This design was run with a modified .lib file in place of the original IHP SG13G2 PDK's. Gate delays, capacitances and power were changed (see the excerpt below), so these are not the results of the original IHP SG13G2. The PDK's .lef, .gds and wire RC files are unchanged.

==> config.mk <==
export PLATFORM = ihp-sg13g2
export DESIGN_NAME = sram_req_arbiter
export DESIGN_NICKNAME = d
export VERILOG_FILES = /design/src/rtl/sram_req_arbiter.sv
export SDC_FILE = /design/constraint.sdc
export NUM_CORES = 1
export LEC_CHECK = 0
export BUFFER_PORTS_ARGS = -buffer_cell sg13g2_buf_2
export CORE_MARGIN = 25
export CORE_UTILIZATION = 35
export CTS_CLUSTER_SIZE = 7
export DETAILED_ROUTE_END_ITERATION = 6
export LIB_FILES = /design/modified/sg13g2_stdcell_typ_1p20V_25C.lib
export MAX_ROUTING_LAYER = Metal4
export PLACE_DENSITY = 0.87
export SYNTH_ARGS = -nofsm -noshare
export SYNTH_HDL_FRONTEND = slang
export SYNTH_SLANG_ARGS = --single-unit
==> constraint.sdc <==
create_clock -name clk -period 1.3 [get_ports clk]
set_input_delay 0.13 -clock clk [delete_from_list [all_inputs] [get_ports clk]]
set_output_delay 0.13 -clock clk [all_outputs]
set_load 0.02 [all_outputs]
==> src/rtl/sram_req_arbiter.sv <==
// sram_req_arbiter: shares one SRAM-like port between instruction fetch (inst_*)
// and memory-stage data access (data_*).
// - One request is granted per cycle. A grant that stalls on m_addr_ok stays
//   locked to its owner until downstream accepts it.
// - Accepted-but-unanswered requests are tracked in an in-order owner FIFO
//   that holds up to OUTSTANDING entries.
// - Each m_data_ok/m_rdata is routed to the owner of the oldest entry.
// Ports:
//   clk, resetn                      clock, async active-low reset
//   inst_* / data_* (req, wr, size, addr, wstrb, wdata)  requester inputs
//   inst_addr_ok / data_addr_ok      request accepted this cycle (combinational)
//   inst_data_ok / data_data_ok      response for that requester this cycle
//   rdata                            m_rdata broadcast to both requesters
//   m_req, m_wr, m_size, m_addr, m_wstrb, m_wdata  downstream request
//   m_addr_ok, m_data_ok, m_rdata    downstream handshake and read data
//   err                              sticky: response arrived with no outstanding entry
// Optional macro SRAM_ARB_RR_EN: round-robin priority between the two requesters
// while unlocked. When it is not defined, data has fixed priority over inst.
module sram_req_arbiter #(
  parameter int unsigned OUTSTANDING = 2,
  parameter int unsigned ADDR_W      = 32
) (
  input  logic              clk,
  input  logic              resetn,
  input  logic              inst_req,
  input  logic              inst_wr,
  input  logic [1:0]        inst_size,
  input  logic [ADDR_W-1:0] inst_addr,
  input  logic [3:0]        inst_wstrb,
  input  logic [31:0]       inst_wdata,
  output logic              inst_addr_ok,
  output logic              inst_data_ok,
  input  logic              data_req,
  input  logic              data_wr,
  input  logic [1:0]        data_size,
  input  logic [ADDR_W-1:0] data_addr,
  input  logic [3:0]        data_wstrb,
  input  logic [31:0]       data_wdata,
  output logic              data_addr_ok,
  output logic              data_data_ok,
  output logic [31:0]       rdata,
  output logic              m_req,
  output logic              m_wr,
  output logic [1:0]        m_size,
  output logic [ADDR_W-1:0] m_addr,
  output logic [3:0]        m_wstrb,
  output logic [31:0]       m_wdata,
  input  logic              m_addr_ok,
  input  logic              m_data_ok,
  input  logic [31:0]       m_rdata,
  output logic              err
);

  localparam int unsigned PTR_W = (OUTSTANDING > 1) ? $clog2(OUTSTANDING) : 1;
  localparam int unsigned CNT_W = $clog2(OUTSTANDING + 1);
  localparam logic OWN_INST = 1'b0;
  localparam logic OWN_DATA = 1'b1;

  typedef enum logic {ST_UNLOCKED = 1'b0, ST_LOCKED = 1'b1} state_e;

  typedef struct packed {
    logic              wr;
    logic [1:0]        size;
    logic [ADDR_W-1:0] addr;
    logic [3:0]        wstrb;
    logic [31:0]       wdata;
  } req_t;

  state_e                 state_q, state_d;
  logic                   lock_owner_q, lock_owner_d;
  logic [OUTSTANDING-1:0] owner_q, owner_d;
  logic [PTR_W-1:0]       wr_ptr_q, wr_ptr_d;
  logic [PTR_W-1:0]       rd_ptr_q, rd_ptr_d;
  logic [CNT_W-1:0]       count_q, count_d;
  logic                   err_q, err_d;
`ifdef SRAM_ARB_RR_EN
  logic                   last_owner_q, last_owner_d;
`endif

  logic grant;
  logic sel_req;
  logic head_owner;
  logic pop;
  logic can_issue;
  logic m_req_int;
  logic accept;
  req_t inst_pl, data_pl, sel_pl;

  // Pointers wrap modulo OUTSTANDING, which need not be a power of two.
  function automatic logic [PTR_W-1:0] next_ptr(input logic [PTR_W-1:0] ptr);
    return (ptr == PTR_W'(OUTSTANDING - 1)) ? '0 : ptr + PTR_W'(1);
  endfunction

  assign inst_pl = {inst_wr, inst_size, inst_addr, inst_wstrb, inst_wdata};
  assign data_pl = {data_wr, data_size, data_addr, data_wstrb, data_wdata};
  assign sel_pl  = (grant == OWN_DATA) ? data_pl : inst_pl;

  // Grant selection, lock FSM next state, and owner FIFO bookkeeping.
  always_comb begin
    state_d      = state_q;
    lock_owner_d = lock_owner_q;
    owner_d      = owner_q;
    wr_ptr_d     = wr_ptr_q;
    rd_ptr_d     = rd_ptr_q;
    count_d      = count_q;
    err_d        = err_q;
`ifdef SRAM_ARB_RR_EN
    last_owner_d = last_owner_q;
`endif
    grant        = OWN_INST;

    if (state_q == ST_LOCKED) begin
      grant = lock_owner_q;
    end else if (data_req && inst_req) begin
`ifdef SRAM_ARB_RR_EN
      grant = ~last_owner_q;
`else
      grant = OWN_DATA;
`endif
    end else if (data_req) begin
      grant = OWN_DATA;
    end

    sel_req    = (grant == OWN_DATA) ? data_req : inst_req;
    head_owner = owner_q[rd_ptr_q];
    pop        = m_data_ok && (count_q != '0);
    // A response in the same cycle frees a slot, so a full FIFO can still accept.
    can_issue  = (count_q < CNT_W'(OUTSTANDING)) || pop;
    m_req_int  = sel_req && can_issue;
    accept     = m_req_int && m_addr_ok;

    case (state_q)
      ST_UNLOCKED: begin
        if (m_req_int && !m_addr_ok) begin
          state_d      = ST_LOCKED;
          lock_owner_d = grant;
        end
      end
      ST_LOCKED: begin
        if (accept) begin
          state_d = ST_UNLOCKED;
        end
      end
      default: state_d = ST_UNLOCKED;
    endcase

    if (accept) begin
      owner_d[wr_ptr_q] = grant;
      wr_ptr_d          = next_ptr(wr_ptr_q);
`ifdef SRAM_ARB_RR_EN
      last_owner_d      = grant;
`endif
    end
    if (pop) begin
      rd_ptr_d = next_ptr(rd_ptr_q);
    end
    if (accept && !pop) begin
      count_d = count_q + CNT_W'(1);
    end else if (pop && !accept) begin
      count_d = count_q - CNT_W'(1);
    end
    if (m_data_ok && (count_q == '0)) begin
      err_d = 1'b1;
    end
  end

  always_ff @(posedge clk or negedge resetn) begin
    if (!resetn) begin
      state_q      <= ST_UNLOCKED;
      lock_owner_q <= OWN_INST;
      owner_q      <= '0;
      wr_ptr_q     <= '0;
      rd_ptr_q     <= '0;
      count_q      <= '0;
      err_q        <= 1'b0;
`ifdef SRAM_ARB_RR_EN
      last_owner_q <= OWN_INST;
`endif
    end else begin
      state_q      <= state_d;
      lock_owner_q <= lock_owner_d;
      owner_q      <= owner_d;
      wr_ptr_q     <= wr_ptr_d;
      rd_ptr_q     <= rd_ptr_d;
      count_q      <= count_d;
      err_q        <= err_d;
`ifdef SRAM_ARB_RR_EN
      last_owner_q <= last_owner_d;
`endif
    end
  end

  // Handshake outputs are combinational passthroughs. They are forced low
  // while resetn is asserted, without waiting for a clock edge.
  assign m_req        = resetn & m_req_int;
  assign m_wr         = m_req & sel_pl.wr;
  assign m_size       = m_req ? sel_pl.size  : '0;
  assign m_addr       = m_req ? sel_pl.addr  : '0;
  assign m_wstrb      = m_req ? sel_pl.wstrb : '0;
  assign m_wdata      = m_req ? sel_pl.wdata : '0;

  assign inst_addr_ok = m_req & m_addr_ok & (grant == OWN_INST);
  assign data_addr_ok = m_req & m_addr_ok & (grant == OWN_DATA);
  assign inst_data_ok = resetn & pop & (head_owner == OWN_INST);
  assign data_data_ok = resetn & pop & (head_owner == OWN_DATA);
  assign rdata        = resetn ? m_rdata : '0;
  assign err          = err_q;

endmodule

==> ihp-sg13g2_excerpts/config.mk <==
# Excerpt of ihp-sg13g2/config.mk
# A value set with ?= is a default, which the design's own settings replace.
export DONT_USE_CELLS += \
sg13g2_lgcp_1 \
sg13g2_sighold \
sg13g2_slgcp_1 \
sg13g2_dfrbp_2
export IO_PLACER_V ?= Metal2
export IO_PLACER_H ?= Metal3
export MIN_ROUTING_LAYER    ?= Metal2
export MAX_ROUTING_LAYER    ?= Metal5
==> ihp-sg13g2_excerpts/tech.lef <==
# Excerpt of ihp-sg13g2/lef/sg13g2_tech.lef
LAYER Metal1
  TYPE ROUTING ;
  DIRECTION HORIZONTAL ;
  PITCH 0.42 ;
  WIDTH 0.16 ;
END Metal1
LAYER Metal2
  TYPE ROUTING ;
  DIRECTION VERTICAL ;
  PITCH 0.48 ;
  WIDTH 0.20 ;
END Metal2
LAYER Metal3
  TYPE ROUTING ;
  DIRECTION HORIZONTAL ;
  PITCH 0.42 ;
  WIDTH 0.20 ;
END Metal3
LAYER Metal4
  TYPE ROUTING ;
  DIRECTION VERTICAL ;
  PITCH 0.48 ;
  WIDTH 0.20 ;
END Metal4
LAYER Metal5
  TYPE ROUTING ;
  DIRECTION HORIZONTAL ;
  PITCH 0.42 ;
  WIDTH 0.20 ;
END Metal5
# Excerpt of ihp-sg13g2/lef/sg13g2_stdcell.lef
SITE CoreSite
  CLASS CORE ;
  SIZE 0.48 BY 3.78 ;
END CoreSite
==> ihp-sg13g2_excerpts/setRC.tcl <==
# Excerpt of ihp-sg13g2/setRC.tcl
# Resistance in kohm and capacitance in pF, per um of wire. Final timing uses extracted values instead.
set_layer_rc -layer Metal2 -resistance 2.53519E-03 -capacitance 1.69121E-04
set_layer_rc -layer Metal3 -resistance 1.54329E-03 -capacitance 1.82832E-04
set_layer_rc -layer Metal4 -resistance 6.31424E-04 -capacitance 1.66454E-04
set_layer_rc -layer Metal5 -resistance 6.84051E-04 -capacitance 8.57431E-05
set_wire_rc -signal -resistance 2.07259E-03 -capacitance 1.73072E-04
set_wire_rc -clock -resistance 2.48603E-03 -capacitance 1.44812E-04
==> ihp-sg13g2_excerpts/modified/cells.lib <==
/* modified .lib (not the original values) */
/* Excerpt of the modified library that the flow read. Cells: for some kinds of gate, the type with
   the most instances after synthesis of run 1. Some cells of the worst setup path after layout of
   run 1 are included. Some of that path's arcs have their delay table, with only the index points
   near the path's slews and loads. Of an arc's conditions, only those that set its delay on the
   path are kept. The other tables are samples, cut to their first index points. Other cells,
   attributes and tables are omitted. */
/* /design/modified/sg13g2_stdcell_typ_1p20V_25C.lib (modified) */
library (sg13g2_stdcell_typ_1p20V_25C) {
  delay_model : table_lookup;
  capacitive_load_unit (1,pf);
  leakage_power_unit : "1pW";
  time_unit : "1ns";
  voltage_unit : "1V";
  input_threshold_pct_fall : 50;
  input_threshold_pct_rise : 50;
  nom_voltage : 1.2;
  output_threshold_pct_fall : 50;
  output_threshold_pct_rise : 50;
  slew_lower_threshold_pct_fall : 20;
  slew_lower_threshold_pct_rise : 20;
  slew_upper_threshold_pct_fall : 80;
  slew_upper_threshold_pct_rise : 80;
  power_lut_template (POWER_7x7ds1) {
    variable_1 : input_transition_time;
    variable_2 : total_output_net_capacitance;
  }
  lu_table_template (TIMING_DELAY_7x7ds1) {
    variable_1 : input_net_transition;
    variable_2 : total_output_net_capacitance;
  }
  power_lut_template (passive_POWER_7x1ds1) {
    variable_1 : input_transition_time;
  }
  cell (sg13g2_a21oi_1) {
    area : 9.072;
    cell_leakage_power : 96.1607;
    pin (Y) {
      direction : "output";
      function : "!((A1*A2)+B1)";
      internal_power () {
        related_pin : "B1";
        rise_power (POWER_7x7ds1) {
          index_1 ("0.0186, 0.0966");
          index_2 ("0.001, 0.0234, 0.039");
          values ( \
            "0.00374813, 0.00449596, 0.00442697", \
            "0.00364878, 0.00408002, 0.00416029" \
          );
        }
      }
    }
    pin (A1) {
      direction : "input";
      capacitance : 0.00304406;
    }
    pin (A2) {
      direction : "input";
      capacitance : 0.00307998;
    }
    pin (B1) {
      direction : "input";
      capacitance : 0.00290707;
    }
  }
  cell (sg13g2_a21oi_2) {
    area : 14.5152;
    pin (Y) {
      direction : "output";
      function : "!((A1*A2)+B1)";
      timing () {
        related_pin : "B1";
        timing_sense : negative_unate;
        timing_type : combinational;
        when : "(A1 * !A2)";
        cell_rise (TIMING_DELAY_7x7ds1) {
          index_1 ("0.0186, 0.0966, 0.174");
          index_2 ("0.001, 0.0468");
          values ( \
            "0.0333653, 0.147074", \
            "0.0548251, 0.17632", \
            "0.0673702, 0.204458" \
          );
        }
      }
    }
    pin (A1) {
      direction : "input";
      capacitance : 0.00587117;
    }
    pin (A2) {
      direction : "input";
      capacitance : 0.00614108;
    }
    pin (B1) {
      direction : "input";
      capacitance : 0.00569651;
    }
  }
  cell (sg13g2_and2_1) {
    area : 9.072;
    cell_leakage_power : 213.296;
    pin (X) {
      direction : "output";
      function : "(A*B)";
      timing () {
        related_pin : "A";
        timing_sense : positive_unate;
        timing_type : combinational;
        cell_rise (TIMING_DELAY_7x7ds1) {
          index_1 ("0.0186, 0.0966, 0.174");
          index_2 ("0.001, 0.0234");
          values ( \
            "0.0464082, 0.0945574", \
            "0.068941, 0.117772", \
            "0.0837277, 0.133136" \
          );
        }
      }
    }
    pin (A) {
      direction : "input";
      capacitance : 0.00249171;
    }
    pin (B) {
      direction : "input";
      capacitance : 0.0024854;
    }
  }
  cell (sg13g2_buf_1) {
    area : 7.2576;
    cell_leakage_power : 112.523;
    pin (X) {
      direction : "output";
      function : "A";
    }
    pin (A) {
      direction : "input";
      capacitance : 0.00205968;
    }
  }
  cell (sg13g2_buf_16) {
    area : 45.36;
    pin (X) {
      direction : "output";
      function : "A";
      timing () {
        related_pin : "A";
        timing_sense : positive_unate;
        timing_type : combinational;
        cell_fall (TIMING_DELAY_7x7ds1) {
          index_1 ("0.0186, 0.0966, 0.174");
          index_2 ("0.001, 0.3744, 0.624");
          values ( \
            "0.0675415, 0.138629, 0.176884", \
            "0.107168, 0.17964, 0.217801", \
            "0.133478, 0.208135, 0.246424" \
          );
        }
      }
    }
    pin (A) {
      direction : "input";
      capacitance : 0.0155154;
    }
  }
  cell (sg13g2_buf_8) {
    area : 23.5872;
    pin (X) {
      direction : "output";
      function : "A";
      timing () {
        related_pin : "A";
        timing_sense : positive_unate;
        timing_type : combinational;
        cell_rise (TIMING_DELAY_7x7ds1) {
          index_1 ("0.0186, 0.0966, 0.174");
          index_2 ("0.001, 0.1872");
          values ( \
            "0.0597813, 0.137721", \
            "0.100236, 0.179434", \
            "0.126555, 0.207854" \
          );
        }
        cell_fall (TIMING_DELAY_7x7ds1) {
          index_1 ("0.0966, 0.174, 0.3294");
          index_2 ("0.001, 0.1872");
          values ( \
            "0.107212, 0.178638", \
            "0.133683, 0.207424", \
            "0.171921, 0.250893" \
          );
        }
      }
    }
    pin (A) {
      direction : "input";
      capacitance : 0.00779486;
    }
  }
  cell (sg13g2_dfrbpq_1) {
    area : 48.9888;
    cell_leakage_power : 612.619;
    pin (Q) {
      direction : "output";
      function : "IQ";
    }
    pin (CLK) {
      direction : "input";
      capacitance : 0.00229883;
      internal_power () {
        rise_power (passive_POWER_7x1ds1) {
          index_1 ("0.0186, 0.0966, 0.174");
          values ( \
            "0.0119305, 0.0115133, 0.0115419" \
          );
        }
      }
    }
    pin (D) {
      direction : "input";
      capacitance : 0.00117828;
    }
    pin (RESET_B) {
      direction : "input";
      capacitance : 0.00422193;
    }
    ff (IQ,IQN) {
      clear : "RESET_B'";
      clocked_on : "CLK";
      next_state : "D";
    }
  }
  cell (sg13g2_dfrbpq_2) {
    area : 50.8032;
    pin (Q) {
      direction : "output";
      function : "IQ";
      timing () {
        related_pin : "CLK";
        timing_sense : non_unate;
        timing_type : rising_edge;
        cell_fall (TIMING_DELAY_7x7ds1) {
          index_1 ("0.0186, 0.0966");
          index_2 ("0.001, 0.0468");
          values ( \
            "0.220171, 0.302503", \
            "0.269772, 0.35201" \
          );
        }
      }
    }
    pin (CLK) {
      direction : "input";
      capacitance : 0.00230662;
    }
    pin (D) {
      direction : "input";
      capacitance : 0.00118132;
    }
    pin (RESET_B) {
      direction : "input";
      capacitance : 0.0042585;
    }
    ff (IQ,IQN) {
      clear : "RESET_B'";
      clocked_on : "CLK";
      next_state : "D";
    }
  }
  cell (sg13g2_inv_1) {
    area : 5.4432;
    cell_leakage_power : 90.0946;
    pin (Y) {
      direction : "output";
      function : "!(A)";
      timing () {
        related_pin : "A";
        timing_sense : negative_unate;
        timing_type : combinational;
        cell_rise (TIMING_DELAY_7x7ds1) {
          index_1 ("0.0186, 0.0966, 0.174");
          index_2 ("0.001, 0.0234");
          values ( \
            "0.0191252, 0.0789541", \
            "0.0370451, 0.118462", \
            "0.0459971, 0.149758" \
          );
        }
      }
    }
    pin (A) {
      direction : "input";
      capacitance : 0.00295347;
    }
  }
  cell (sg13g2_mux2_1) {
    area : 18.144;
    cell_leakage_power : 182.291;
    pin (X) {
      direction : "output";
      function : "(!S*A0)+(S*A1)";
      timing () {
        related_pin : "A0";
        timing_sense : positive_unate;
        timing_type : combinational;
        cell_rise (TIMING_DELAY_7x7ds1) {
          index_1 ("0.0186, 0.0966");
          index_2 ("0.001, 0.0234");
          values ( \
            "0.0567666, 0.107509", \
            "0.0822841, 0.133266" \
          );
        }
      }
    }
    pin (A0) {
      direction : "input";
      capacitance : 0.00258591;
    }
    pin (A1) {
      direction : "input";
      capacitance : 0.00268269;
    }
    pin (S) {
      direction : "input";
      capacitance : 0.00469679;
    }
  }
  cell (sg13g2_nand2_1) {
    area : 7.2576;
    cell_leakage_power : 87.7452;
    pin (Y) {
      direction : "output";
      function : "!(A*B)";
      internal_power () {
        related_pin : "B";
        rise_power (POWER_7x7ds1) {
          index_1 ("0.0186, 0.0966, 0.174");
          index_2 ("0.001, 0.0234");
          values ( \
            "0.00226342, 0.00243461", \
            "0.00208641, 0.00227666", \
            "0.0022214, 0.0022051" \
          );
        }
      }
    }
    pin (A) {
      direction : "input";
      capacitance : 0.0023376;
    }
    pin (B) {
      direction : "input";
      capacitance : 0.00241228;
    }
  }
  cell (sg13g2_nand2b_1) {
    area : 9.072;
    pin (Y) {
      direction : "output";
      function : "!(!A_N*B)";
      timing () {
        related_pin : "A_N";
        timing_sense : positive_unate;
        timing_type : combinational;
        cell_fall (TIMING_DELAY_7x7ds1) {
          index_1 ("0.0186, 0.0966, 0.174");
          index_2 ("0.001, 0.0234, 0.039");
          values ( \
            "0.0513732, 0.130123, 0.182667", \
            "0.0777836, 0.157019, 0.20969", \
            "0.0941688, 0.173648, 0.226321" \
          );
        }
      }
    }
    pin (A_N) {
      direction : "input";
      capacitance : 0.00181617;
    }
    pin (B) {
      direction : "input";
      capacitance : 0.00245055;
    }
  }
  cell (sg13g2_nand3_1) {
    area : 9.072;
    pin (Y) {
      direction : "output";
      function : "!(A*B*C)";
      timing () {
        related_pin : "B";
        timing_sense : negative_unate;
        timing_type : combinational;
        cell_rise (TIMING_DELAY_7x7ds1) {
          index_1 ("0.0186, 0.0966");
          index_2 ("0.001, 0.0234");
          values ( \
            "0.0242205, 0.0763381", \
            "0.0467785, 0.111867" \
          );
        }
      }
    }
    pin (A) {
      direction : "input";
      capacitance : 0.00233261;
    }
    pin (B) {
      direction : "input";
      capacitance : 0.00243769;
    }
    pin (C) {
      direction : "input";
      capacitance : 0.00241313;
    }
  }
  cell (sg13g2_nor3_1) {
    area : 9.072;
    cell_leakage_power : 152.135;
    pin (Y) {
      direction : "output";
      function : "!(A+B+C)";
      timing () {
        related_pin : "A";
        timing_sense : negative_unate;
        timing_type : combinational;
        cell_rise (TIMING_DELAY_7x7ds1) {
          index_1 ("0.0186, 0.0966, 0.174");
          index_2 ("0.001, 0.0234, 0.039");
          values ( \
            "0.0560396, 0.201189, 0.300864", \
            "0.0747082, 0.221178, 0.321165", \
            "0.0860458, 0.237019, 0.337161" \
          );
        }
      }
    }
    pin (A) {
      direction : "input";
      capacitance : 0.00249911;
    }
    pin (B) {
      direction : "input";
      capacitance : 0.00250848;
    }
    pin (C) {
      direction : "input";
      capacitance : 0.00240597;
    }
  }
  cell (sg13g2_o21ai_1) {
    area : 9.072;
    cell_leakage_power : 108.91;
    pin (Y) {
      direction : "output";
      function : "!((A1+A2)*B1)";
      timing () {
        related_pin : "A1";
        timing_sense : negative_unate;
        timing_type : combinational;
        cell_rise (TIMING_DELAY_7x7ds1) {
          index_1 ("0.0186, 0.0966, 0.174");
          index_2 ("0.001, 0.0234");
          values ( \
            "0.062831, 0.210209", \
            "0.0896274, 0.24067", \
            "0.107051, 0.266739" \
          );
        }
      }
    }
    pin (A1) {
      direction : "input";
      capacitance : 0.00340527;
    }
    pin (A2) {
      direction : "input";
      capacitance : 0.00337401;
    }
    pin (B1) {
      direction : "input";
      capacitance : 0.00324173;
    }
  }
  cell (sg13g2_xnor2_1) {
    area : 14.5152;
    cell_leakage_power : 177.238;
    pin (Y) {
      direction : "output";
      function : "!(A^B)";
      timing () {
        related_pin : "A";
        timing_sense : non_unate;
        timing_type : combinational;
        cell_rise (TIMING_DELAY_7x7ds1) {
          index_1 ("0.0186, 0.0966, 0.174");
          index_2 ("0.001, 0.0234, 0.039");
          values ( \
            "0.0712589, 0.244204, 0.362015", \
            "0.107339, 0.286344, 0.404631", \
            "0.129752, 0.322741, 0.44205" \
          );
        }
      }
    }
    pin (A) {
      direction : "input";
      capacitance : 0.00562179;
    }
    pin (B) {
      direction : "input";
      capacitance : 0.00508831;
    }
  }
}
# results with the modified .lib
# Word level (Yosys, flattened, before mapping)
# Cells that the tools add are included.
# op_classes
add_sub_neg,4
n_lt_le_gt_ge,4
n_reduce_logical,17
bitwise_logic,11
mux,22
# op_table
cell,count
two-way mux 32 bit,3
two-way mux 71 bit,1
two-way mux 1 bit,11
logical AND 1 bit,9
bitwise AND 1 bit,8
two-way mux 2 bit,3
less-than comparator 1 x 2 -> 1 bit (second input constant),2
two-way mux 4 bit,1
nonzero test 2 bit,2
zero test 1 bit,3
inverter 1 bit,3
adder 1 bit (second input constant),2
adder 2 x 1 -> 2 bit (second input constant),1
bitwise mux 2 bit,1
zero test 2 bit,1
less-than comparator 2 bit (second input constant),1
one-hot mux 1 bit (2 select lines),1
AND reduction 2 bit,1
subtractor 2 x 1 -> 2 bit (second input constant),1
demux 1 bit (select 1 bit),1
>= comparator 1 bit (second input constant),1
logical OR 1 bit,1
# word_totals
output_inout_bits,109
elab_cells,65
register_bits,9
inputBits,180

# Longest topological paths before layout
# Gate-level depths: netlist of run 1.
# depth
ltp_word,10
mapped_depth,7
ltp_nobuf,4

# Least setup slack after synthesis of run 1
# OpenSTA, ideal clock, no wires.
# synth_path
path_kind,register to output
from,register lock_owner_q
to,output m_addr[0]
required_time_ns,1.170
n_path_buf,3
path_slack_ns,0.300
stages_incl_launch_ff,8
arrival_time_ns,0.870
cell_sequence,dfrbpq_1 > nand2b_1 > nand3_1 > buf_2 > nand3_1 > buf_4 > buf_2 > a21oi_1
# synth_via
elab_chain_cells,5
# synth_lines
element,line,rtl
"start, declared",70,"logic lock_owner_q, lock_owner_d;"
"start signal, assigned",181,lock_owner_q <= lock_owner_d;
two-way mux 1 bit *,112,if (state_q == ST_LOCKED) begin
two-way mux 1 bit,124,sel_req = (grant == OWN_DATA) ? data_req : inst_req;
logical AND 1 bit,129,m_req_int = sel_req && can_issue;
bitwise AND 1 bit,195,assign m_req = resetn & m_req_int;
two-way mux 32 bit *,198,assign m_addr = m_req ? sel_pl.addr : '0;
"end, declared",45,"output logic [ADDR_W-1:0] m_addr,"
# Every way passes the cells marked *; elsewhere a longest branch is shown, timed or not.

# Worst setup path after layout of run 1
# layout_path
from,register lock_owner_q
to,output m_addr[15]
# The elaborated chain is that of the path after synthesis.

# Use of the excerpt's cells after synthesis of run 1
# synth_cells_by_type
lib_cell,count,area_um2
nand2_1,144,1045.1
a21oi_1,73,662.3
and2_1,33,299.4
buf_1,20,145.2
dfrbpq_1,9,440.9
inv_1,7,38.1
mux2_1,4,72.6
xnor2_1,4,58.1
nor3_1,4,36.3
nand3_1,3,27.2
o21ai_1,2,18.1
nand2b_1,1,9.1
types not in the excerpt (9),23,246.8
all cells,327,3099.0

# Worst setup path after layout of run 1, arc by arc
# With extracted wires. A load is pins plus wire; the timer also models wire resistance, so a delay can differ from the table's value at that load.
# layout_launch
path_kind,register to output
launch_clk_at_ns,0.1770
# layout_arcs
lib_cell,arc,edges,input_wire_delay_ns,input_slew_ns,fanout,load_pF,arc_delay_ns,out_arrival_ns
dfrbpq_2,CLK -> Q,rise -> fall,0.0000,0.0388,5,0.0212,0.2692,0.4462
nand2b_1,A_N -> Y,fall -> fall,0.0002,0.0594,1,0.0034,0.0735,0.5198
nand3_1,B -> Y,fall -> rise,0.0000,0.0293,2,0.0059,0.0391,0.5590
nand3_1,C -> Y,rise -> fall,0.0000,0.0382,2,0.0196,0.1451,0.7041
buf_8,A -> X,fall -> fall,0.0002,0.1501,4,0.0538,0.1461,0.8504
buf_16,A -> X,fall -> fall,0.0004,0.0413,8,0.0498,0.0882,0.9390
buf_16,A -> X,fall -> fall,0.0004,0.0272,8,0.0575,0.0824,1.0218
a21oi_2,B1 -> Y,fall -> rise,0.0013,0.0282,1,0.0160,0.0734,1.0966
buf_8,A -> X,rise -> rise,0.0003,0.0749,1,0.0355,0.1032,1.2000
# layout_capture
arrival_time_ns,1.2016
required_time_ns,1.1700
path_slack_ns,-0.0316

# results with the modified .lib
==> impl_metrics.yaml, run 1 <==
outcome:
  outcome: "finished with violations"
  violations: "negative setup slack"
grt:
  grt_util_all_layers: 0.1578
  global_route.overflow_total: 0
  grt_start_max_net_pins: 9
  first_global_vias: 3129
  antenna_found_initial: 0
  grt_pass1_wl_um: 25620
logic_synthesis:
  yosysMostFrequentCell: "sg13g2_nand2_1"
  synth_top_area_frac: 0.3372
  netlist_area_pre_place_sq_um: 3099
  mappedNetlistNets: 507
  yosysTopAreaCell: "sg13g2_nand2_1"
  synth-warning-count: 1
  yosys-mux-area-fraction: 0.02342
  synth.ff_latch_count: 9
  postSynthCellCount: 327
  synth_top_flop_cell: "sg13g2_dfrbpq_1"
  main_combinational_cell_family_by_area_after_synthesis: "simple AND/OR/NAND/NOR gates"
  synth.lib_cells_used.distinct: 21
  synth-compound-area-share: 0.2365
  synth.area.top_cells: "sg13g2_nand2_1, sg13g2_a21oi_1, sg13g2_dfrbpq_1"
  syn_avg_cell_area_sq_um: 9.477
  synthTopCellsByCount: "sg13g2_nand2_1, sg13g2_a21oi_1, sg13g2_and2_1"
  synth-xor-area-share: 0.01874
  synth_simple_gate_area_frac: 0.4883
  synth_sequential_area_ratio: 0.1423
sta:
  timing.fmax_mhz: 751.0
  final-hold-violation-count: 0
  final_min_period_over_clock_period: 1.024
  setup_ws_ns: -0.03156
  finalSetupViolCount: 17
  slew_headroom: 0.8896
  final.min_clock_period_ns: 1.332
  timing_worst_slew_pin_value_ns: 0.2767
  slew_viol_final: 0
  timing.setup.tns_ns: -0.1403
  timing.clock.skew_ns: 0.001478
  rsz0062_at_grt: "true"
  drv_fanout: 0
clock_tree:
  cts_hold_repair.buffers: 0
  cts-buffers-inserted: 3
  clock_sink_count: 9
  number_of_h_tree_branching_levels: 1
  clk_transition_reported_paths_ns: 0.04
  clk_path_buf_depth: 2
  clock_tree.root_cell: "sg13g2_buf_4"
  worstSkewPairLatency_ns: 0.18
  cts_tree: "done"
flow_run:
  timing.max_cap.violations: 0
layout:
  diode_count: 0
  final_net_count: 825
  seq_area_sq_um: 446.3
  filler_cell_count: 322
  drive_gt1_frac: 0.5714
  multiInputGateArea_sq_um: 2600
  design_area_sq_um: 7103
  synthToLayoutAreaGrowth_pct: 129.2
  layoutNonFillerInstCount: 644
floorplanning:
  placement_rows: 24
  fp.dieH_um: 144.1
  core-area_sq_um: 8491
  die_width_um: 144.1
  fp.dieArea_sq_um: 20760
  initial_util: 0.3650
  number_of_top_level_design_ports: 289
  num_tap_cells: 0
setup_path:
  path_max_fanout: 8
  endpoint_arrival_time_on_the_critical_path_ns: 1.20
  setup_cp_type: "reg2out"
  worst-r2r-setup-slack_ns: 0.15
  critPathCaptureType: "output pin"
  reg2regPathDepth: 4
  timing.rr.end: "count_q[0]"
  timing.critical_path.required_ns: 1.17
  regToRegStartpoint: "count_q[1]"
  critPathLaunchType: "register"
place:
  routabilityCongestion: 0.8101
  post-place-cells: 634
  pre_cts_slack_ns: 0.1116
  placement.cell_area_sq_um: 5897
  placed_wire_length_estimate_after_detailed_placement_um: 17010
  place.port_buffers: 288
hold_path:
  number_of_cells_on_the_worst_hold_path: 2
  min_from: "data_req"
  hold-path-endpoint: "lock_owner_q"
  holdCritPathClass: "in2reg"
drt:
  drt-vias-per-instance: 5.589
  postRouteWirelength_um: 21220
  detail_route.iter0.violations: 397
  drc: 0
  drt-pass1-iter-count: 4
  antenna_violating_nets_post_route: 0
  post_drt_wl_per_cell_um: 32.95
  routed-via-count: 3599
power:
  power_leakage_nw: 177.9
  power.density_cell_area_nw_per_um2: 776.1
  ir_drop_mv: 19.87
[state kept, by name (all words and copies together), names as in the netlist]
name	flops
rd_ptr_q	1
wr_ptr_q	1
count_q	2
state_q	1
owner_q	2
err	1
lock_owner_q	1
[area by class of cell]
| cell class | instances | area share |
|---|---|---|
| Multi-Input combinational cell | 282 | 0.3660 |
| Clock buffer | 4 | 0.007407 |
| Inverter | 7 | 0.005364 |
| Timing Repair Buffer | 342 | 0.5584 |
| Sequential cell | 9 | 0.06284 |
[cell usage in the layout, fill, tap and decap left out, types with 3 or more instances in the layout]
cell	synthesis	routed
sg13g2_a21oi_1	73	35
sg13g2_a21oi_2	0	38
sg13g2_and2_1	33	33
sg13g2_buf_1	20	22
sg13g2_buf_16	0	8
sg13g2_buf_2	6	267
sg13g2_buf_4	3	9
sg13g2_buf_8	0	40
sg13g2_dfrbpq_1	9	6
sg13g2_dfrbpq_2	0	3
sg13g2_inv_1	7	7
sg13g2_mux2_1	4	4
sg13g2_nand2_1	144	144
sg13g2_nand3_1	3	3
sg13g2_nor2_1	4	4
sg13g2_xnor2_1	4	4
[kinds of logic after synthesis]
family | count (synthesis)
muxes | 4
xor gates and xnor gates | 4
DFF | 9
buffers and inverters | 36
AOI/OAI and AO/OA | 79
and+or+nand+nor | 195
[stage by stage]
step                utilization  hold WS (ns)  power, W
finish                   0.8365        0.1615  0.005513
global route             0.8365        0.1628  0.005776
CTS                      0.7079        0.1585  0.004163
detailed placement       0.6944        0.3472  0.003816
global placement         0.6944        0.3268  0.003739
floorplan                     -        0.2419  0.002410
[where the power goes]
part	total [W]	internal (W)	switching (W)
registers	0.000651	0.000591	0.0000600
logic	0.00466	0.00274	0.00192
clock network	0.000203	0.000145	0.0000572
total	0.00551	0.00347	0.00204
[per-layer routing]
| layer | track usage | wire (um) |
|---|---|---|
| Metal3 | 0.1859 | 9299 |
| Metal5 | - | 0 |
| Metal2 | 0.2780 | 10590 |
| Metal4 | 0.001079 | 1333 |
[critical path, stage by stage (launching register included)]
cell and delay [ns]:
sg13g2_dfrbpq_2 0.27, sg13g2_nand2b_1 0.07, sg13g2_nand3_1 0.04, sg13g2_nand3_1 0.15, sg13g2_buf_8 0.15, sg13g2_buf_16 0.09, sg13g2_buf_16 0.08, sg13g2_a21oi_2 0.07
sg13g2_buf_8 0.10
[repair_timing]
item,CTS,global route
setup endpoints to repair,56,61
gates resized for setup,19,112
setup buffers,0,6
pin swaps,0,2
[worst max-delay path by stage]
stage | startpoint | to | slack [ns] | cells past startpoint
after global routing | lock_owner_q | m_addr[15] | -0.10 | 8
after floorplan | lock_owner_q | m_addr[0] | 0.30 | 7
after global placement | lock_owner_q | m_addr[12] | 0.13 | 8
after CTS | count_q[1] | m_wdata[0] | -0.02 | 8
final | lock_owner_q | m_addr[15] | -0.03 | 8
after detailed placement | state_q | m_addr[29] | 0.11 | 7
No activity file was read; power rests on OpenSTA's default activity.
==> run 2, diff against run 1 <==
--- a/config.mk
+++ b/config.mk
@@ -5,14 +5,16 @@
 export SDC_FILE = /design/constraint.sdc
 export NUM_CORES = 1
 export LEC_CHECK = 0
+export ABC_AREA = 1
 export BUFFER_PORTS_ARGS = -buffer_cell sg13g2_buf_2
 export CORE_MARGIN = 25
 export CORE_UTILIZATION = 35
+export CTS_CLUSTER_DIAMETER = 40
 export CTS_CLUSTER_SIZE = 7
 export DETAILED_ROUTE_END_ITERATION = 6
 export LIB_FILES = /design/modified/sg13g2_stdcell_typ_1p20V_25C.lib
 export MAX_ROUTING_LAYER = Metal4
-export PLACE_DENSITY = 0.87
+export PLACE_DENSITY = 0.84
 export SYNTH_ARGS = -nofsm -noshare
 export SYNTH_HDL_FRONTEND = slang
 export SYNTH_SLANG_ARGS = --single-unit
# results with the modified .lib
==> run 2 against run 1 <==
- the flow now finishes without violations
- largest power group unchanged
- register-to-register slack better by 0.23 ns
- first-iteration DRC count is 43% lower
- count of clock-buffer cells in the layout unchanged
- power fell by 19%
- cell count rose by 1.7%
- die area rose by 4.9%
==> impl_metrics.yaml, run 2 <==
outcome:
  outcome: "finished, final reports clean"
logic_synthesis:
  yosysMostFrequentCell: "sg13g2_nand2_1"
  synth_sequential_area_ratio: 0.1324
  synth_top_flop_cell: "sg13g2_dfrbpq_1"
  mappedNetlistNets: 523
  synth.lib_cells_used.distinct: 21
  synth_top_area_frac: 0.3333
  netlist_area_pre_place_sq_um: 3331
  postSynthCellCount: 343
  synth.ff_latch_count: 9
  synth.area.top_cells: "sg13g2_nand2_1, sg13g2_a21oi_1, sg13g2_dfrbpq_1"
  yosysTopAreaCell: "sg13g2_nand2_1"
  synth-warning-count: 1
  syn_avg_cell_area_sq_um: 9.712
  synthTopCellsByCount: "sg13g2_nand2_1, sg13g2_a21oi_1, sg13g2_and2_1"
place:
  pre_cts_slack_ns: 0.1540
  routabilityCongestion: 0.8207
  placed_wire_length_estimate_after_detailed_placement_um: 16690
  place.port_buffers: 288
  post-place-cells: 647
floorplanning:
  initial_util: 0.3636
  fp.dieArea_sq_um: 21770
  number_of_top_level_design_ports: 289
  fp.dieH_um: 147.6
  placement_rows: 25
  num_tap_cells: 0
  core-area_sq_um: 9163
  die_width_um: 147.6
sta:
  timing.clock.skew_ns: 0.004890
  drv_fanout: 0
  final.min_clock_period_ns: 1.273
  finalSetupViolCount: 0
  slew_headroom: 0.9176
  setup_ws_ns: 0.02744
  timing.setup.tns_ns: 0
  timing_worst_slew_pin_value_ns: 0.2067
  final_min_period_over_clock_period: 0.9789
  rsz0062_at_grt: "true"
  timing.fmax_mhz: 785.8
  final-hold-violation-count: 0
  hold_slack_ns: 0.1540
  slew_viol_final: 0
hold_path:
  number_of_cells_on_the_worst_hold_path: 2
  holdCritPathClass: "in2reg"
  hold-path-endpoint: "err"
  min_from: "m_data_ok"
setup_path:
  cp_cell_sequence: "inv_1, nand2_1, nand2_1, nand2_2, nand2_2, nor2_2, inv_4, buf_2, buf_1, a21oi_1, buf_2"
  regToRegStartpoint: "lock_owner_q"
  cp_slowest_cell: "sg13g2_dfrbpq_2"
  critPathLaunchType: "register"
  setup_cp_type: "reg2out"
  timing.critical_path.required_ns: 1.17
  worst_path_largest_cell_delay_ns: 0.26
  worst-r2r-setup-slack_ns: 0.38
  crit_family: "buffers and inverters"
  critical_path.n_buffers_inverters: 5
  critical_path.startpoint: "lock_owner_q"
  critPathCaptureType: "output pin"
  endpoint_arrival_time_on_the_critical_path_ns: 1.14
  reg2regPathDepth: 7
  timing.rr.end: "owner_q[0]"
  path_max_fanout: 8
clock_tree:
  cts_tree: "done"
  cts-buffers-inserted: 3
  worstSkewPairLatency_ns: 0.18
  clock_tree.root_cell: "sg13g2_buf_4"
  number_of_h_tree_branching_levels: 1
  clk_path_buf_depth: 2
  clk_transition_reported_paths_ns: 0.04
  clock_sink_count: 9
grt:
  antenna_found_initial: 0
  first_global_vias: 3137
  grt_start_max_net_pins: 9
  grt_pass1_wl_um: 24900
  grt_util_all_layers: 0.1470
  global_route.overflow_total: 0
layout:
  filler_cell_count: 532
  layout.cells.most_common_list: "sg13g2_buf_2, sg13g2_nand2_1, sg13g2_a21oi_1, sg13g2_and2_1, sg13g2_a21oi_2"
  synthToLayoutAreaGrowth_pct: 89.00
  drive_gt1_frac: 0.5359
  diode_count: 0
  largestRegisters: "count_q x2, owner_q x2"
  layout.cells.most_common: "sg13g2_buf_2"
  layoutNonFillerInstCount: 655
  final_util: 0.6871
  final_net_count: 836
power:
  ir_drop_mv: 19.15
  power.density_cell_area_nw_per_um2: 708.1
  power_leakage_nw: 215.7
drt:
  antenna_violating_nets_post_route: 0
  drc: 0
  wl_metal2_um: 9167
  post_drt_wl_per_cell_um: 28.03
  metal3WireLength_um: 8830
  drt-pass1-iter-count: 4
  postRouteWirelength_um: 18360
  metal4_length_um: 358
  drt-vias-per-instance: 4.991
  routed-via-count: 3269
  detail_route.iter0.violations: 225
flow_run:
  timing.max_cap.violations: 0
-- run 2: cell types whose count changed after synthesis, sizes merged, moves of 2 or more --
cell / delta
buf: -2
mux2: -4
a21oi: +3
xnor2: -4
nand2: +14
o21ai: -2
a21o: -2
inv: +6
nor2: +12
-- run 2: kinds of logic after synthesis --
group,Yosys count,synth area share
compound gates,77,0.2271
flops,9,0.1324
xor+xnor,1,0.004357
simple gates,216,0.5016
buf+inv,40,0.1345
-- run 2: area by class of cell --
| cell class | count | area (sq um) | area share |
|---|---|---|---|
| Multi-Input combinational cell | 294 | 2475 | 0.3931 |
| Inverter | 13 | 83.46 | 0.01326 |
| Clock buffer | 4 | 52.62 | 0.008357 |
| Sequential cell | 9 | 444.5 | 0.07061 |
| Timing Repair Buffer | 335 | 3241 | 0.5147 |
-- run 2: worst register-to-register path: stages, from the launching register on --
cell             delay, ns
sg13g2_dfrbpq_2       0.26
sg13g2_buf_1          0.08
sg13g2_nor2_1         0.03
sg13g2_nor2b_1        0.04
sg13g2_nor2_1         0.03
sg13g2_nor3_1         0.13
sg13g2_nand2_1        0.10
sg13g2_a21oi_1        0.09
-- run 2: where the power goes --
part           total [W]  switching (W)  internal, W
logic            0.00362        0.00173      0.00188
registers       0.000639      0.0000526     0.000586
clock network   0.000202      0.0000569     0.000145
total            0.00446        0.00184      0.00262
-- run 2: per-stage QoR --
step / total power [W] / instance area (sq um)
floorplan: 0.002655 / 3331
global placement: 0.003675 / 5937
detailed placement: 0.003754 / 5937
CTS: 0.004013 / 6015
global route: 0.004761 / 6296
finish: 0.004458 / 6296
-- run 2: repair_timing --
action	CTS	global route
hold buffers	0	0
endpoints found under the setup margin	59	67
resized for setup	10	45
setup buffers	0	4
-- run 2: worst max path at each step --
stage | endpoint | depth (start not counted) | slack [ns]
final | m_addr[10] | 11 | 0.03
after detailed placement | m_wdata[13] | 9 | 0.15
after global placement | m_addr[28] | 11 | 0.19
after global routing | m_wstrb[2] | 11 | -0.06
after floorplan | m_addr[31] | 9 | 0.34
after CTS | m_addr[8] | 11 | 0.003
-- run 2: layer usage --
layer / global-route usage / part of all wire / up-vias
Metal2: 0.2468 / 0.50 / 1473
Metal3: 0.1814 / 0.48 / 85
Metal4: 0.002325 / 0.020 / 0
Metal5: - / 0 / -
Metal1: - / - / 1711
==> run 3, diff against run 2 <==
--- a/config.mk
+++ b/config.mk
@@ -7,14 +7,14 @@
 export LEC_CHECK = 0
 export ABC_AREA = 1
 export BUFFER_PORTS_ARGS = -buffer_cell sg13g2_buf_2
-export CORE_MARGIN = 25
+export CORE_MARGIN = 22
 export CORE_UTILIZATION = 35
 export CTS_CLUSTER_DIAMETER = 40
 export CTS_CLUSTER_SIZE = 7
 export DETAILED_ROUTE_END_ITERATION = 6
 export LIB_FILES = /design/modified/sg13g2_stdcell_typ_1p20V_25C.lib
 export MAX_ROUTING_LAYER = Metal4
-export PLACE_DENSITY = 0.84
+export PLACE_DENSITY = 0.82
 export SYNTH_ARGS = -nofsm -noshare
 export SYNTH_HDL_FRONTEND = slang
 export SYNTH_SLANG_ARGS = --single-unit
# results with the modified .lib
==> run 3 against run 2 <==
- clock power increased by 2%
- first-iteration DRC count rose by 15%
- clock skew decreased by 0.0043 ns
- power up 25%
- register-to-register slack worse by 0.06 ns
- global-route usage grew 1.3 points
- die area is 8.0% lower
- wire length increased by 13%
- sequential power about the same
- combinational power is 31% higher
- via count is 11% higher
- hold slack worse by 0.0080 ns
- critical path type unchanged
==> impl_metrics.yaml, run 3 (synthesized netlist as in run 2, its figures left out) <==
hold_path:
  hold-path-endpoint: "err"
  min_from: "m_data_ok"
  holdCritPathClass: "in2reg"
  number_of_cells_on_the_worst_hold_path: 2
clock_tree:
  clock_sink_count: 9
  worstSkewPairLatency_ns: 0.18
  number_of_h_tree_branching_levels: 1
  cts-buffers-inserted: 3
  clock_tree.root_cell: "sg13g2_buf_4"
  cts_tree: "done"
  cts_hold_repair.buffers: 0
  clk_transition_reported_paths_ns: 0.04
  clk_path_buf_depth: 2
grt:
  grt_pass1_wl_um: 24560
  grt_util_all_layers: 0.1604
  first_global_vias: 3210
  gr-max-usage-layer: "Metal2"
  antenna_found_initial: 0
  grt.metal3_usage: 0.2021
  global_route.overflow_total: 0
  grt.metal2_usage: 0.2641
  grt_util_metal4: 0.001418
  grt_start_max_net_pins: 9
drt:
  post_drt_wl_per_cell_um: 31.09
  drt-vias-per-instance: 5.429
  antenna_violating_nets_post_route: 0
  metal3WireLength_um: 9673
  postRouteWirelength_um: 20710
  detail_route.iter0.violations: 258
  metal4_length_um: 1164
  drc: 0
  drt-pass1-iter-count: 5
  wl_metal2_um: 9869
  routed-via-count: 3616
sta:
  timing_worst_slew_pin_value_ns: 0.2028
  final_min_period_over_clock_period: 0.9879
  final-hold-violation-count: 0
  timing.clock.skew_ns: 0.0006195
  drv_fanout: 0
  finalSetupViolCount: 0
  final.min_clock_period_ns: 1.284
  hold_slack_ns: 0.1460
  timing.fmax_mhz: 778.6
  rsz0062_at_grt: "true"
  slew_viol_final: 0
  slew_headroom: 0.9191
layout:
  final_net_count: 847
  layout.cells.most_common_list: "sg13g2_buf_2, sg13g2_nand2_1, sg13g2_a21oi_2, sg13g2_buf_8, sg13g2_a21oi_1"
  filler_cell_count: 390
  layout.cells.most_common: "sg13g2_buf_2"
  drive_gt1_frac: 0.5721
  largestRegisters: "count_q x2, owner_q x2"
  diode_count: 0
  synthToLayoutAreaGrowth_pct: 115.8
  layoutNonFillerInstCount: 666
place:
  routabilityCongestion: 0.9093
  post-place-cells: 654
  placed_wire_length_estimate_after_detailed_placement_um: 16190
  place.port_buffers: 288
power:
  power_leakage_nw: 212.0
  power.share.clock: 0.037
  combPwrFrac: 0.848
  power.density_cell_area_nw_per_um2: 777.7
  seq_power_share: 0.115
  netsw_w: 0.002161
  post-layout-total-power_w: 0.005592
  ir_drop_mv: 11.61
  p_sw_frac: 0.3865
  power_internal_w: 0.003431
setup_path:
  regToRegStartpoint: "lock_owner_q"
  timing.critical_path.required_ns: 1.17
  critPathCaptureType: "output pin"
  worst_path_largest_cell_delay_ns: 0.27
  cp_cell_sequence: "inv_2, nand2_1, nand2_2, buf_2, buf_1, nand2_1, a21oi_2, buf_2"
  crit_family: "buffers and inverters"
  cp_slowest_cell: "sg13g2_dfrbpq_2"
  timing.rr.end: "owner_q[1]"
  endpoint_arrival_time_on_the_critical_path_ns: 1.15
  worst-r2r-setup-slack_ns: 0.32
  critPathLaunchType: "register"
  setup_cp_type: "reg2out"
  path_max_fanout: 6
  critical_path.n_buffers_inverters: 4
  reg2regPathDepth: 9
floorplanning:
  num_tap_cells: 0
  placement_rows: 25
  core-area_sq_um: 9208
  number_of_top_level_design_ports: 289
  fp.dieH_um: 141.6
  fp.dieArea_sq_um: 20040
  die_width_um: 141.6
  initial_util: 0.3618
outcome:
  outcome: "finished, final reports clean"
flow_run:
  timing.max_cap.violations: 0
==> run 3: cell types whose count changed in the layout (fill, tap and decap cells not counted), moves of 3 or more <==
cell            before  now
sg13g2_nand2_2       5    8
sg13g2_a21oi_2      16   40
sg13g2_buf_1        15   24
sg13g2_buf_4        13    9
sg13g2_buf_8        12   39
sg13g2_buf_16        0    8
sg13g2_a21oi_1      60   36
sg13g2_nand2_1     153  150
sg13g2_buf_2       299  270
==> run 3: cell type report <==
cell class                      count  area (sq um)  area share
Clock buffer                        4         52.62    0.007318
Multi-Input combinational cell    294          2616      0.3639
Inverter                           13         92.53     0.01287
Timing Repair Buffer              346          3984      0.5541
Sequential cell                     9         444.5     0.06182
==> run 3: how the worst max path moves through the flow <==
stage,start,endpoint,slack (ns),cells past startpoint
global route,state_q,m_wdata[20],-0.06,8
CTS,state_q,m_wdata[31],0.0002,9
global placement,state_q,m_size[1],0.11,9
finish,state_q,m_addr[1],0.02,8
detailed placement,state_q,m_wdata[31],0.07,9
floorplan,lock_owner_q,m_addr[31],0.34,9
==> run 3: per-stage QoR <==
stage | setup slack [ns] | setup TNS (ns) | utilization | instance area (sq um)
final | 0.01571 | 0 | 0.7809 | 7190
after global routing | -0.05972 | -1.516 | 0.7809 | 7190
after CTS | 0.0001991 | 0 | 0.6623 | 6098
after detailed placement | 0.06711 | 0 | 0.6471 | 5958
after global placement | 0.1053 | 0 | 0.6471 | 5958
after floorplan | 0.3442 | 0 | - | 3331
==> run 3: timing repair <==
action | 4_1_cts | 5_1_grt
setup buffers | 1 | 7
pin swaps | 0 | 1
gates resized for setup | 25 | 112
endpoints found under the setup margin | 59 | 68
==> run 3: power by group through the flow <==
stage          clock network [W]  registers [W]  logic (W)
2_1_floorplan                  0       0.000623    0.00203
3_3_place_gp                   0       0.000633    0.00304
3_5_place_dp                   0       0.000641    0.00310
4_1_cts                 0.000212       0.000640    0.00331
5_1_grt                 0.000224       0.000649    0.00498
6_report                0.000207       0.000642    0.00474
==> run 3: routing by layer <==
metal   vias up  part of all wire
Metal5        -                 0
Metal4        0             0.056
Metal3      189              0.47
Metal1     1739                 -
Metal2     1688              0.48
